[config.mk]
export PLATFORM = asap7
export DESIGN_NAME = pin_id_uart_tx_flat
export DESIGN_NICKNAME = d
export VERILOG_FILES = /design/src/rtl/pin_id_uart_tx_if.sv /design/src/rtl/pin_id_uart_tx.sv /design/src/flat_wrapper.sv
export SDC_FILE = /design/constraint.sdc
export NUM_CORES = 1
export LEC_CHECK = 0
export BUFFER_PORTS_ARGS = -buffer_cell BUFx2_ASAP7_75t_R
export CAP_MARGIN = 20
export CORE_MARGIN = 1.5
export CORE_UTILIZATION = 40
export CORNER = BC
export CTS_CLUSTER_DIAMETER = 40
export CTS_CLUSTER_SIZE = 12
export DETAILED_ROUTE_END_ITERATION = 16
export MAX_ROUTING_LAYER = M5
export SLEW_MARGIN = 20
export SYNTH_ARGS = -nofsm -noshare
export SYNTH_HDL_FRONTEND = slang
export SYNTH_SLANG_ARGS = --single-unit
[constraint.sdc]
# times in ps, capacitances in fF
create_clock -name clk25 -period 553 [get_ports clk25]
set_clock_uncertainty 5 [all_clocks]
set_input_delay 82.95 -clock clk25 [delete_from_list [all_inputs] [get_ports clk25]]
set_output_delay 82.95 -clock clk25 [all_outputs]
set_load 10 [all_outputs]
[src/rtl/pin_id_uart_tx_if.sv]
// Pin-ID UART transmitter bus: enable request plus the per-pin serial lines
// and status flags. The master side is the requester; the slave side is the
// transmitter.
interface pin_id_uart_tx_if #(
  parameter int NUM_PINS = 162
) ();
  logic                enable;
  logic [NUM_PINS-1:0] pins_out;
  logic                busy;
  logic                msg_start;

  modport master (output enable, input pins_out, input busy, input msg_start);
  modport slave  (input enable, output pins_out, output busy, output msg_start);
endinterface

[src/rtl/pin_id_uart_tx.sv]
// Pin-ID UART transmitter: every pin i repeatedly sends "P<hex i>\r\n" as
// 8N1 frames. All pins share one baud/bit/char sequencer and start together;
// only the character contents differ per pin.
// Optional feature: define PIN_ID_UART_TX_PARITY_EN for 8E1 frames.
//
// state  | meaning
// IDLE   | lines high, waiting for enable
// START  | start bit (0)
// DATA   | 8 data bits, LSB first
// PARITY | even parity bit (parity build only)
// STOP   | stop bit (1)
// GAP    | GAP_BITS idle bit-times after LF
module pin_id_uart_tx #(
  parameter int NUM_PINS = 162,
  parameter int CLK_HZ   = 25000000,
  parameter int BAUD     = 115200,
  parameter int GAP_BITS = 10
) (
  input  logic             clk25,
  input  logic             rst_,
  pin_id_uart_tx_if.slave  bus
);
  localparam int DIV = CLK_HZ / BAUD;
  localparam int BW  = (DIV > 1) ? $clog2(DIV) : 1;
  localparam logic [BW-1:0] DIV_M1 = BW'(DIV - 1);
  localparam logic [7:0]    GAP_M1 = 8'(GAP_BITS - 1);

  typedef enum logic [2:0] {IDLE, START, DATA, PARITY, STOP, GAP} state_t;

  state_t              state, state_d;
  logic [BW-1:0]       baud_cnt, baud_d;
  logic [7:0]          bit_cnt, bit_d;   // data bit index, reused as gap bit count
  logic [2:0]          char_idx, char_d;
  logic                msg_start_q, msg_start_d;
  logic [NUM_PINS-1:0] pins_q, line_d;
  logic [7:0]          ch;
  logic                tc;

  function automatic logic [7:0] hex_ascii(input logic [3:0] n);
    return (n < 4'd10) ? (8'h30 + {4'h0, n}) : (8'h37 + {4'h0, n});
  endfunction

  function automatic logic [7:0] msg_char(input logic [2:0] idx, input logic [7:0] pin);
    case (idx)
      3'd0:    return 8'h50;
      3'd1:    return hex_ascii(pin[7:4]);
      3'd2:    return hex_ascii(pin[3:0]);
      3'd3:    return 8'h0D;
      default: return 8'h0A;
    endcase
  endfunction

  assign tc            = (baud_cnt == '0);
  assign bus.busy      = (state != IDLE);
  assign bus.msg_start = msg_start_q;
  assign bus.pins_out  = pins_q;

  // State, counters and the registered line drivers.
  always_ff @(posedge clk25 or negedge rst_) begin
    if (!rst_) begin
      state       <= IDLE;
      baud_cnt    <= '0;
      bit_cnt     <= '0;
      char_idx    <= '0;
      msg_start_q <= 1'b0;
      pins_q      <= '1;
    end else begin
      state       <= state_d;
      baud_cnt    <= baud_d;
      bit_cnt     <= bit_d;
      char_idx    <= char_d;
      msg_start_q <= msg_start_d;
      pins_q      <= line_d;
    end
  end

  // Next state and counter values; every bit lasts DIV cycles (baud down-counter to 0).
  always_comb begin
    state_d     = state;
    baud_d      = baud_cnt - BW'(1);
    bit_d       = bit_cnt;
    char_d      = char_idx;
    msg_start_d = 1'b0;
    case (state)
      IDLE: begin
        baud_d = '0;
        bit_d  = '0;
        char_d = '0;
        if (bus.enable) begin
          state_d     = START;
          baud_d      = DIV_M1;
          msg_start_d = 1'b1;
        end
      end
      START: begin
        if (tc) begin
          state_d = DATA;
          bit_d   = '0;
          baud_d  = DIV_M1;
        end
      end
      DATA: begin
        if (tc) begin
          baud_d = DIV_M1;
          if (bit_cnt == 8'd7) begin
`ifdef PIN_ID_UART_TX_PARITY_EN
            state_d = PARITY;
`else
            state_d = STOP;
`endif
          end else begin
            bit_d = bit_cnt + 8'd1;
          end
        end
      end
      PARITY: begin
        if (tc) begin
          state_d = STOP;
          baud_d  = DIV_M1;
        end
      end
      STOP: begin
        if (tc) begin
          baud_d = DIV_M1;
          if (char_idx == 3'd4) begin
            state_d = GAP;
            bit_d   = '0;
          end else begin
            state_d = START;
            char_d  = char_idx + 3'd1;
          end
        end
      end
      GAP: begin
        if (tc) begin
          baud_d = DIV_M1;
          if (bit_cnt == GAP_M1) begin
            // enable is only looked at here, so a dropped enable never cuts a message short
            if (bus.enable) begin
              state_d     = START;
              char_d      = '0;
              msg_start_d = 1'b1;
            end else begin
              state_d = IDLE;
              baud_d  = '0;
            end
          end else begin
            bit_d = bit_cnt + 8'd1;
          end
        end
      end
      default: state_d = IDLE;
    endcase
  end

  // Line level each pin will carry in the next state, registered into pins_q.
  always_comb begin
    line_d = '1;
    ch     = '0;
    for (int i = 0; i < NUM_PINS; i++) begin
      ch = msg_char(char_d, 8'(i));
      case (state_d)
        START:   line_d[i] = 1'b0;
        DATA:    line_d[i] = ch[bit_d[2:0]];
        PARITY:  line_d[i] = ^ch;
        default: line_d[i] = 1'b1;
      endcase
    end
  end
endmodule
[src/flat_wrapper.sv]
// flat-port wrapper written by rule: the top's interface ports become plain ports
module pin_id_uart_tx_flat 
#(
  parameter int NUM_PINS = 162,
  parameter int CLK_HZ   = 25000000,
  parameter int BAUD     = 115200,
  parameter int GAP_BITS = 10
)
  (clk25, rst_, bus_enable, bus_pins_out, bus_busy, bus_msg_start);
  pin_id_uart_tx_if #(.NUM_PINS(NUM_PINS)) bus_i ();
  input  logic clk25;
  input  logic rst_;
  input wire logic [$bits(bus_i.enable)-1:0] bus_enable;
  output wire logic [$bits(bus_i.pins_out)-1:0] bus_pins_out;
  output wire logic [$bits(bus_i.busy)-1:0] bus_busy;
  output wire logic [$bits(bus_i.msg_start)-1:0] bus_msg_start;
  assign bus_i.enable = bus_enable;
  assign bus_pins_out = bus_i.pins_out;
  assign bus_busy = bus_i.busy;
  assign bus_msg_start = bus_i.msg_start;
  pin_id_uart_tx #(.NUM_PINS(NUM_PINS), .CLK_HZ(CLK_HZ), .BAUD(BAUD), .GAP_BITS(GAP_BITS)) u_core (.clk25(clk25), .rst_(rst_), .bus(bus_i));
endmodule
==> reports/metrics.cfg, run 1 <==
[global_routing]
grt_max_degree=59
grt_util_m2=0.203
grt_pass1_vias=8111
grt_pass1_wl_um=4640
groute.usage.overall=0.111
overflow=0
gr-usage-m3=0.172
m4_usage=0.0173
grt_busiest_layer=M2

[detailed_routing]
drc_errors=0
vias_per_cell=6.68
via_count=8953
wl_um=3120
final_antenna_net_count=0
first_pass_iters=4
m4_length_um=225
post_drt_wl_per_cell_um=2.32
m2Wirelength_um=1230
routed-wl-m3_um=1540
first_iter_violations=261

[logic_synthesis]
post-synth-top-area-fraction=0.542
synth_area_leaders=DFFASRHQNx1 54%, OR2x2 8.0%, INVx1 6.1%
synthArstFlopShare=1.00
yosysSeqAreaShare=0.542
ys.flop_type=DFFASRHQNx1
synth.most_common_cell=DFFASRHQNx1
synth_commonest_cells=185 x DFFASRHQNx1, 181 x INVx1, 119 x OR2x2
netlist_area_sq_um=129
synth-warning-count=1
avgSynthCellArea_sq_um=0.148
yosysUniqueCellTypes=41
yosysTopAreaCell=DFFASRHQNx1
synthCells=874
synth_seq_cells=185

[die]
fp-row-count=66
start_util=0.405
core_area_sq_um=319
fp.dieW_um=21.0
io_pins=167
dieHeight_um=21.0
fp.dieArea_sq_um=440

[job]
drv_cap=0

[clocking]
cts_htree_levels=4
clockBufferDepth=2
clk_latency_ps=64
cts_hold_buf=0
path_clk_slew_ps=15
ctsResizeCount=0
numCtsBuffers=17
cts_tree=done
cts_sinks=185
cts_root_buf=BUFx4
cts_post_setup_buffers_inserted=0

[pwr]
ir_drop_mv=2.94
p_total_mw=0.729
internal_power_mw=0.508
swShare=0.303
powerDensity_nw_per_um2=4680
seqPwrFrac=0.381
p_clk_frac=0.585
pwr-share-comb=0.034
p_sw_mw=0.221
cellLeakagePower_nw=89.5

[worst_setup_path]
critical_path_class=register to register
endpoint_kind=register
path_cells=INVx1 -> AND3x1 -> OA211x2 -> AO221x1 -> NOR2x1 -> INVx1 -> AO32x1 -> OA21x2 -> OR3x1
cpMostUsedCell=INVx1
critPathRequiredTime_ps=606
crit_slowest_cell=DFFASRHQNx1
worstPathArrival_ps=492
start_kind=register
cp_max_fo=20
slowest_delay_ps=75

[placement]
hpwl_um=2270
portBuffers=166
gp_congestion=0.633

[timing]
whs_ps=11.5
period_needed_ps=440
worst_pin_slew_ps=165
slew_headroom=0.483
fmax_mhz=2270
tns_ps=0
fin_crit_sh=0.795
hold_viol=0
rsz0062_at_grt=no
drv_slew=0
setup_viol=0

[worst_hold_path]
hold_class=primary input to async pin

[run_status]
status=complete, no violations

[layout]
drive_gt1_frac=0.371
fin_nets=1200
num_antenna_cells=0
areaGrowthSynthToFinish_pct=20.2

cell families after synthesis:
group                  Yosys count  share of synthesized area
flip-flops                     185                      0.542
AND/OR/NAND/NOR                262                      0.182
other                            1                   0.000338
XOR/XNOR                         8                     0.0100
buffers and inverters          236                     0.0983
AO/OA/AOI/OAI                  182                      0.168
final timing paths:
check	to	cells past startpoint	slack (ps)	startpoint
setup / recovery	u_core.bus.pins_out[81]$_DFF_PN1_	9	113	u_core.state[1]$_DFF_PN0_
hold / removal	u_core.bit_cnt[7]$_DFFE_PN0P_	1	12	rst_
setup reg to reg	u_core.bus.pins_out[81]$_DFF_PN1_	9	113	u_core.state[1]$_DFF_PN0_
hold reg to reg	u_core.bit_cnt[7]$_DFFE_PN0P_	1	37	u_core.bit_cnt[7]$_DFFE_PN0P_
max in group asynchronous	u_core.bus.pins_out[95]$_DFF_PN1_	2	376	rst_
min in group clk25	u_core.bit_cnt[7]$_DFFE_PN0P_	1	37	u_core.bit_cnt[7]$_DFFE_PN0P_
power by group through the flow:
stage          sequential, mW  combinational, mW  clock (mW)
6_report                0.277             0.0249       0.426
5_1_grt                 0.277             0.0270       0.444
4_1_cts                 0.278             0.0244       0.431
3_5_place_dp            0.285             0.0244           0
3_3_place_gp            0.285             0.0234           0
2_1_floorplan           0.285            0.00886           0
layout by cell type (no fill, tap or decap), types with 2 or more instances in the layout:
cell type	Yosys	routed
AND3x1	18	17
OA22x2	5	5
AO32x1	9	9
CKINVDCx5p33	0	2
INVx1	181	181
BUFx8	0	4
OAI21x1	7	7
AOI21x1	3	3
AND4x1	12	12
OR2x2	119	119
OR4x1	5	5
OA211x2	13	13
INVx5	0	3
OA21x2	54	54
INVx2	2	2
AOI22x1	2	2
AND2x2	20	20
DFFASRHQNx1	185	185
AO21x1	54	54
INVx4	1	4
OR3x1	59	59
OA31x2	15	15
BUFx2	31	165
AO21x2	2	2
AO221x1	3	3
BUFx3	14	3
TIEHIx1	1	185
NOR2x1	8	8
BUFx10	0	16
NAND2x1	17	17
XNOR2x2	6	6
AO31x2	6	6
OAI22x1	6	6
registers in the layout (all words and copies together), names as in the netlist:
| register | flops |
|---|---|
| u_core.bit_cnt | 8 |
| u_core.baud_cnt | 8 |
| u_core.bus.msg_start | 1 |
| u_core.bus.pins_out | 162 |
| u_core.state | 3 |
| u_core.char_idx | 3 |
through the flow:
step	util	area, sq um	worst slack (ps)	cells
detailed placement	0.469	150	125	1310
finish	0.487	156	113	1341
global placement	0.468	149	129	1309
global route	0.487	156	105	1341
floorplan	-	137	232	1058
CTS	0.487	156	119	1341
per-layer routing:
metal  vias up  part of all wire
M5           0             0.038
M7           -                 0
M2        5036              0.40
M3         571              0.49
M4         113             0.072
M6           0                 0
M1        3233                 -
critical path, delay by kind of cell, from the launching register on:
kind            cells  cell delay (ps)
buf+inv             2               83
simple gates        3              100
flops               1               75
compound gates      4              162
layout make-up:
type | instances | area (sq um)
fillers | 1732 | 164
flip-flops and latches | 185 | 70.1
multi-input cells | 452 | 46.5
repair buffers | 171 | 12.9
inverters | 185 | 8.24
tie cells | 185 | 8.09
clock buffers | 22 | 4.30
well taps | 132 | 3.85
clock inverters | 9 | 1.56
(Power assumes the default switching activity.)
==> run 2, diff against run 1 <==
--- a/config.mk
+++ b/config.mk
@@ -5,6 +5,7 @@
 export SDC_FILE = /design/constraint.sdc
 export NUM_CORES = 1
 export LEC_CHECK = 0
+export ABC_AREA = 1
 export BUFFER_PORTS_ARGS = -buffer_cell BUFx2_ASAP7_75t_R
 export CAP_MARGIN = 20
 export CORE_MARGIN = 1.5
==> constraint.sdc (replaced) <==
# times in ps, capacitances in fF
create_clock -name clk25 -period 390 [get_ports clk25]
set_clock_uncertainty 5 [all_clocks]
set_input_delay 58.5 -clock clk25 [delete_from_list [all_inputs] [get_ports clk25]]
set_output_delay 58.5 -clock clk25 [all_outputs]
set_load 10 [all_outputs]
==> run 2 against run 1 <==
  * Register-to-register slack lost 99 ps
  * Combinational power grew to 94 times the previous value
  * Worst setup slack lost 99 ps
  * Count of clock-buffer cells in the layout is the same
  * Worst hold slack lost 2.2 ps
  * Sequential share of layout area shrank 2.9 points
  * Cell area grew 6.8%
  * Critical path type unchanged
  * Largest power group is now combinational cells
==> reports/metrics.cfg, run 2 <==
[run_status]
status=complete, no violations  ; unchanged

[worst_setup_path]
start_kind=register  ; unchanged
critical_path_class=register to register  ; unchanged
cp_max_fo=18  ; was 20
crit_slowest_cell=DFFASRHQNx1  ; unchanged
critPathRequiredTime_ps=433  ; was 606 ps
endpoint_kind=register  ; unchanged
cpMostUsedCell=NAND2x2  ; was INVx1
worstPathArrival_ps=418  ; was 492 ps
path_cells=NAND2x2 -> NOR2x2 -> NAND2x2 -> NOR2x1 -> OA21x2 -> AOI21x1 -> NAND2x2 -> INVx2 -> NAND3x1 -> AOI21x1 -> BUFx3 -> NOR2x2 -> BUFx6f -> NAND3x1  ; was INVx1 -> AND3x1 -> OA211x2 -> AO221x1 -> NOR2x1 -> INVx1 -> AO32x1 -> OA21x2 -> OR3x1
slowest_delay_ps=53  ; was 75 ps

[detailed_routing]
via_count=8712  ; was 8,953
drc_errors=0  ; unchanged
vias_per_cell=6.07  ; was 6.68
wl_um=3070  ; was 3120 um
final_antenna_net_count=0  ; unchanged
first_pass_iters=4  ; unchanged
post_drt_wl_per_cell_um=2.14  ; was 2.32 um
first_iter_violations=165  ; was 261

[placement]
hpwl_um=2410  ; was 2270 um
portBuffers=166  ; unchanged
gp_congestion=0.618  ; was 0.633

[timing]
whs_ps=9.30  ; was 11.5 ps
setup_viol=0  ; unchanged
fmax_mhz=2660  ; was 2270 MHz
rsz0062_at_grt=no  ; unchanged
hold_viol=0  ; unchanged
slew_headroom=0.607  ; was 0.483
fin_crit_sh=0.962  ; was 0.795
period_needed_ps=375  ; was 440 ps
worst_pin_slew_ps=126  ; was 165 ps
drv_slew=0  ; unchanged
tns_ps=0  ; unchanged

[clocking]
path_clk_slew_ps=15  ; about the same
cts_hold_buf=0  ; unchanged
cts_tree=done  ; unchanged
cts_htree_levels=4  ; unchanged
cts_sinks=185  ; unchanged
clk_latency_ps=65  ; was 64 ps
cts_root_buf=BUFx4  ; unchanged
clockBufferDepth=2  ; unchanged
numCtsBuffers=17  ; unchanged

[die]
fp.dieW_um=21.5  ; was 21.0 um
core_area_sq_um=339  ; was 319 sq um
start_util=0.404  ; was 0.405
fp.dieArea_sq_um=462  ; was 440 sq um
dieHeight_um=21.5  ; was 21.0 um
io_pins=167  ; unchanged
fp-row-count=68  ; was 66

[layout]
regArea_sq_um=70.1  ; unchanged
layout_common_cells=209 x INVx1, 185 x DFFASRHQNx1, 185 x TIEHIx1  ; was 185 x DFFASRHQNx1, 185 x TIEHIx1, 181 x INVx1
final_common_cell=INVx1
fillers=1827  ; was 1,732
largest_reg_flops=162  ; unchanged
num_antenna_cells=0  ; unchanged
multi_input_comb_area_sq_um=52.8  ; was 46.5 sq um
fin_util=0.490  ; was 0.487
areaGrowthSynthToFinish_pct=21.4  ; was 20.2%
fin_nets=1289  ; was 1,200
drive_gt1_frac=0.261  ; was 0.371

[logic_synthesis]
synthCells=921  ; was 874
synth_seq_cells=185  ; unchanged
avgSynthCellArea_sq_um=0.149  ; was 0.148 sq um
post-synth-top-area-fraction=0.512  ; was 0.542
netlist_area_sq_um=137  ; was 129 sq um
yosysSeqAreaShare=0.512  ; was 0.542
synth_area_leaders=DFFASRHQNx1 51%, NAND2x1 9.4%, OAI21x1 7.5%  ; was DFFASRHQNx1 54%, OR2x2 8.0%, INVx1 6.1%
yosysUniqueCellTypes=34  ; was 41
yosysTopAreaCell=DFFASRHQNx1  ; unchanged
synth-warning-count=1  ; unchanged
ys.flop_type=DFFASRHQNx1  ; unchanged
synth_commonest_cells=210 x INVx1, 185 x DFFASRHQNx1, 147 x NAND2x1  ; was 185 x DFFASRHQNx1, 181 x INVx1, 119 x OR2x2
synth.most_common_cell=INVx1  ; was DFFASRHQNx1
synthArstFlopShare=1.00  ; unchanged

[global_routing]
groute.usage.overall=0.106  ; was 0.111
grt_pass1_wl_um=4630  ; was 4640 um
overflow=0  ; unchanged
grt_pass1_vias=7941  ; was 8,111
grt_max_degree=58  ; was 59

[worst_hold_path]
hold_class=primary input to async pin  ; unchanged

[pwr]
cellLeakagePower_nw=78.4  ; was 89.5 nW
powerDensity_nw_per_um2=23900  ; was 4680 nW/um^2
ir_drop_mv=6.95  ; was 2.94 mV

[job]
drv_cap=0  ; unchanged

[run 2: cell count changes after synthesis, sizes merged, moves of 15 or more]
cell   previous run  this run
NAND3             0        21
NOR2              8        56
OA21             54        10
INV             185       224
OAI21             7        88
OR3              59         2
NAND2            17       197
BUF              51        31
OR2             119         0
AOI21             3        31
AO21             56        23
OA31             15         0
[run 2: per-layer routing]
metal	share of wire	wire length (um)	vias up	GRT usage
M1	-	-	3274	-
M2	0.40	1220	4887	0.189
M3	0.51	1550	440	0.167
M4	0.061	186	111	0.0181
M5	0.037	113	0	0.0218
M6	0	0	0	-
M7	0	0	-	-
[run 2: critical path, delay by kind of cell (launching register included)]
family                 cells  cell delay (ps)
AOI/OAI and AO/OA          3               82
and+or+nand+nor            8              137
buffers and inverters      3               60
DFF                        1               53
[run 2: path summary, 6_finish.rpt]
| check | from | end | slack [ps] | depth (start not counted) |
|---|---|---|---|---|
| setup reg to reg | u_core.baud_cnt[0]$_DFF_PN0_ | u_core.bus.pins_out[23]$_DFF_PN1_ | 15 | 14 |
| min in group clk25 | bus_enable | u_core.bus.msg_start$_DFF_PN0_ | 12 | 3 |
| hold reg to reg | u_core.bit_cnt[7]$_DFFE_PN0P_ | u_core.bit_cnt[7]$_DFFE_PN0P_ | 48 | 2 |
| hold / removal | rst_ | u_core.bit_cnt[0]$_DFF_PN0_ | 9 | 1 |
| max in group asynchronous | rst_ | u_core.bus.pins_out[94]$_DFF_PN1_ | 258 | 2 |
| setup / recovery | u_core.baud_cnt[0]$_DFF_PN0_ | u_core.bus.pins_out[23]$_DFF_PN1_ | 15 | 14 |
[run 2: area by class of cell]
type	instances	share of cell area
flip-flops and latches	185	0.422
multi-input cells	480	0.318
repair buffers	193	0.0922
inverters	224	0.0607
tie cells	185	0.0487
clock buffers	22	0.0250
well taps	136	0.0239
clock inverters	10	0.00965
[run 2: power breakdown]
part,internal (mW),switching (mW),leakage [nW]
Combinational,0.699,1.63,53.9
Clock,0.313,0.285,4.66
Sequential,0.953,0.0985,19.9
Total,1.96,2.01,78.4
[run 2: repair_timing]
item | in CTS | in global routing
resized for setup | 0 | 0
setup buffers | 0 | 1
setup endpoints to repair | 0 | 4
[run 2: cells by family after synthesis]
logic type | count (synthesis) | synth area share
AOI/OAI and AO/OA | 157 | 0.129
and+or+nand+nor | 316 | 0.249
buffers and inverters | 255 | 0.102
DFF | 185 | 0.512
other | 1 | 0.000319
xor gates and xnor gates | 7 | 0.00820
[run 2: stage by stage]
step | power (mW) | instance area (sq um) | setup slack [ps] | std cells
after CTS | 4.00 | 166 | 17.6 | 1434
after global placement | 3.40 | 160 | 22.9 | 1402
after floorplan | 3.01 | 145 | 63.8 | 1105
after global routing | 4.10 | 166 | 3.05 | 1435
final | 3.97 | 166 | 14.6 | 1435
after detailed placement | 3.41 | 160 | 23.5 | 1402
==> run 3, diff against run 2 <==
--- a/config.mk
+++ b/config.mk
@@ -15,6 +15,7 @@
 export CTS_CLUSTER_SIZE = 12
 export DETAILED_ROUTE_END_ITERATION = 16
 export MAX_ROUTING_LAYER = M5
+export PLACE_DENSITY = 0.71
 export SLEW_MARGIN = 20
 export SYNTH_ARGS = -nofsm -noshare
 export SYNTH_HDL_FRONTEND = slang
==> constraint.sdc (replaced) <==
# times in ps, capacitances in fF
create_clock -name clk25 -period 390 [get_ports clk25]
set_clock_uncertainty 5 [all_clocks]
set_input_delay 58.5 -clock clk25 [delete_from_list [all_inputs] [get_ports clk25]]
set_output_delay 58.5 -clock clk25 [all_outputs]
set_load 0.5 [all_outputs]
==> run 3 against run 2 <==
  * Fmax rose by 0.86%
  * Die area is the same
  * Cell count hardly changed
  * Sequential power is essentially flat
  * Worst setup slack better by 3.2 ps
  * Register-to-register slack better by 3 ps
  * Power down 20%
  * Count of clock-buffer cells in the layout shrank 1
  * Combinational power shrank 35%
  * Clock power shrank 2%
==> reports/metrics.cfg, run 3 (same netlist as run 2, synthesis figures left out) <==
[placement]
gp_congestion=0.670  ; was 0.618
place_ws_ps=23.1  ; was 23.5 ps
hpwl_um=2380  ; was 2410 um
portBuffers=166  ; unchanged

[clocking]
cts_htree_levels=4  ; unchanged
clk_latency_ps=64  ; was 65 ps
cts_hold_buf=0  ; unchanged
cts_sinks=185  ; unchanged
cts_post_setup_buffers_inserted=0  ; unchanged
path_clk_slew_ps=14  ; was 15 ps
numCtsBuffers=17  ; unchanged
cts_root_buf=BUFx4  ; unchanged
cts_tree=done  ; unchanged
clockBufferDepth=2  ; unchanged
ctsResizeCount=0  ; unchanged

[layout]
num_antenna_cells=0  ; unchanged
fillers=1663  ; was 1,827
fin_nets=1288  ; was 1,289
largest_reg_flops=162  ; unchanged
regArea_sq_um=70.1  ; unchanged
areaGrowthSynthToFinish_pct=20.9  ; was 21.4%
final_common_cell=INVx1  ; unchanged
multi_input_comb_area_sq_um=52.8  ; unchanged
drive_gt1_frac=0.260  ; was 0.261
layout_common_cells=209 x INVx1, 185 x DFFASRHQNx1, 185 x TIEHIx1  ; unchanged

[worst_setup_path]
cpMostUsedCell=NAND2x1  ; was NAND2x2
critPathRequiredTime_ps=432  ; was 433 ps
slowest_delay_ps=69  ; was 53 ps
crit_slowest_cell=DFFASRHQNx1  ; unchanged
cp_max_fo=15  ; was 18
worstPathArrival_ps=415  ; was 418 ps
start_kind=register  ; unchanged
path_cells=INVx3 -> NAND2x1 -> NOR2x1 -> NAND3x1 -> OAI21x1 -> NAND2x1 -> AOI21x1 -> NAND2x2 -> NOR2x1 -> NAND2x1 -> AOI21x1 -> NOR2x2 -> NAND2x1  ; was NAND2x2 -> NOR2x2 -> NAND2x2 -> NOR2x1 -> OA21x2 -> AOI21x1 -> NAND2x2 -> INVx2 -> NAND3x1 -> AOI21x1 -> BUFx3 -> NOR2x2 -> BUFx6f -> NAND3x1
critical_path_class=register to register  ; unchanged
endpoint_kind=register  ; unchanged

[die]
io_pins=167  ; unchanged
fp.dieArea_sq_um=462  ; unchanged
fp.dieW_um=21.5  ; unchanged
fp-row-count=68  ; unchanged
core_area_sq_um=339  ; unchanged
dieHeight_um=21.5  ; unchanged
start_util=0.404  ; unchanged

[global_routing]
grt_pass1_vias=8061  ; was 7,941
grt_pass1_wl_um=4530  ; was 4630 um
groute.usage.overall=0.102  ; was 0.106
overflow=0  ; unchanged
grt_max_degree=79  ; was 58

[timing]
setup_ws_ps=17.8  ; was 14.6 ps
tns_ps=0  ; unchanged
fmax_mhz=2690  ; was 2660 MHz
hold_viol=0  ; unchanged
slew_headroom=0.221  ; was 0.607
setup_viol=0  ; unchanged
period_needed_ps=372  ; was 375 ps
worst_pin_slew_ps=249  ; was 126 ps
fin_crit_sh=0.954  ; was 0.962
rsz0062_at_grt=no  ; unchanged
whs_ps=13.2  ; was 9.30 ps
drv_slew=0  ; unchanged

[pwr]
cellLeakagePower_nw=77.7  ; was 78.4 nW
powerDensity_nw_per_um2=19100  ; was 23,900 nW/um^2
ir_drop_mv=7.00  ; was 6.95 mV

[detailed_routing]
drc_errors=0  ; unchanged
vias_per_cell=6.09  ; was 6.07
first_pass_iters=4  ; unchanged
post_drt_wl_per_cell_um=2.07  ; was 2.14 um
via_count=8739  ; was 8,712
first_iter_violations=170  ; was 165
wl_um=2960  ; was 3070 um
final_antenna_net_count=0  ; unchanged

[run_status]
status=complete, no violations  ; unchanged

[job]
drv_cap=0  ; unchanged

[worst_hold_path]
hold_class=primary input to async pin  ; unchanged

-- run 3: changes by cell type in the layout (fill, tap and decap cells not counted) --
cell,change
BUFx24,-1
BUFx12,-1
BUFx6f,+2
INVx3,+1
BUFx2,-1
CKINVDCx5p33,-1
BUFx8,+1
BUFx3,-2
INVx5,+1
-- run 3: worst max-delay path: cells and delay by family (launching register included) --
kind / cells / cell delay, ps
AND/OR/NAND/NOR: 9 / 162
AO/OA/AOI/OAI: 3 / 89
flip-flops: 1 / 69
buffers and inverters: 1 / 16
-- run 3: area by class of cell --
type | count | share of cell area
well taps | 136 | 0.0239
clock buffers | 21 | 0.0243
clock inverters | 11 | 0.00881
multi-input cells | 480 | 0.319
repair buffers | 192 | 0.0906
flip-flops and latches | 185 | 0.424
inverters | 224 | 0.0609
tie cells | 185 | 0.0489
-- run 3: worst paths after layout --
path                            cells past startpoint                          start                                  to  slack, ps
max in group asynchronous                           2                           rst_  u_core.bus.pins_out[113]$_DFF_PN1_        214
worst max register to register                     13    u_core.bit_cnt[0]$_DFF_PN0_  u_core.bus.pins_out[139]$_DFF_PN1_         18
worst max-delay path                               13    u_core.bit_cnt[0]$_DFF_PN0_  u_core.bus.pins_out[139]$_DFF_PN1_         18
min in group clk25                                  3                     bus_enable      u_core.bus.msg_start$_DFF_PN0_         16
worst min-delay path                                1                           rst_   u_core.bus.pins_out[46]$_DFF_PN1_         13
worst min register to register                      2  u_core.bit_cnt[7]$_DFFE_PN0P_       u_core.bit_cnt[7]$_DFFE_PN0P_         48
-- run 3: routing by layer --
metal	vias to the layer above	routed length [um]	global-route usage
M7	-	0	-
M6	0	0	-
M5	0	116	0.0214
M4	125	224	0.0186
M3	543	1560	0.170
M2	4799	1070	0.170
M1	3272	-	-
-- run 3: where the power goes --
| group | total (mW) | switching [mW] | internal (mW) |
|---|---|---|---|
| Clock | 0.586 | 0.281 | 0.305 |
| Sequential | 1.05 | 0.0977 | 0.954 |
| Combinational | 1.52 | 0.848 | 0.676 |
-- run 3: metrics by stage --
stage               power, mW  instances  cell area (sq um)   util
finish                   3.16       1434                166  0.488
global route             3.28       1434                166  0.488
CTS                      3.19       1434                166  0.488
detailed placement       2.61       1402                160  0.472
global placement         2.59       1402                160  0.472
floorplan                2.23       1105                145      -
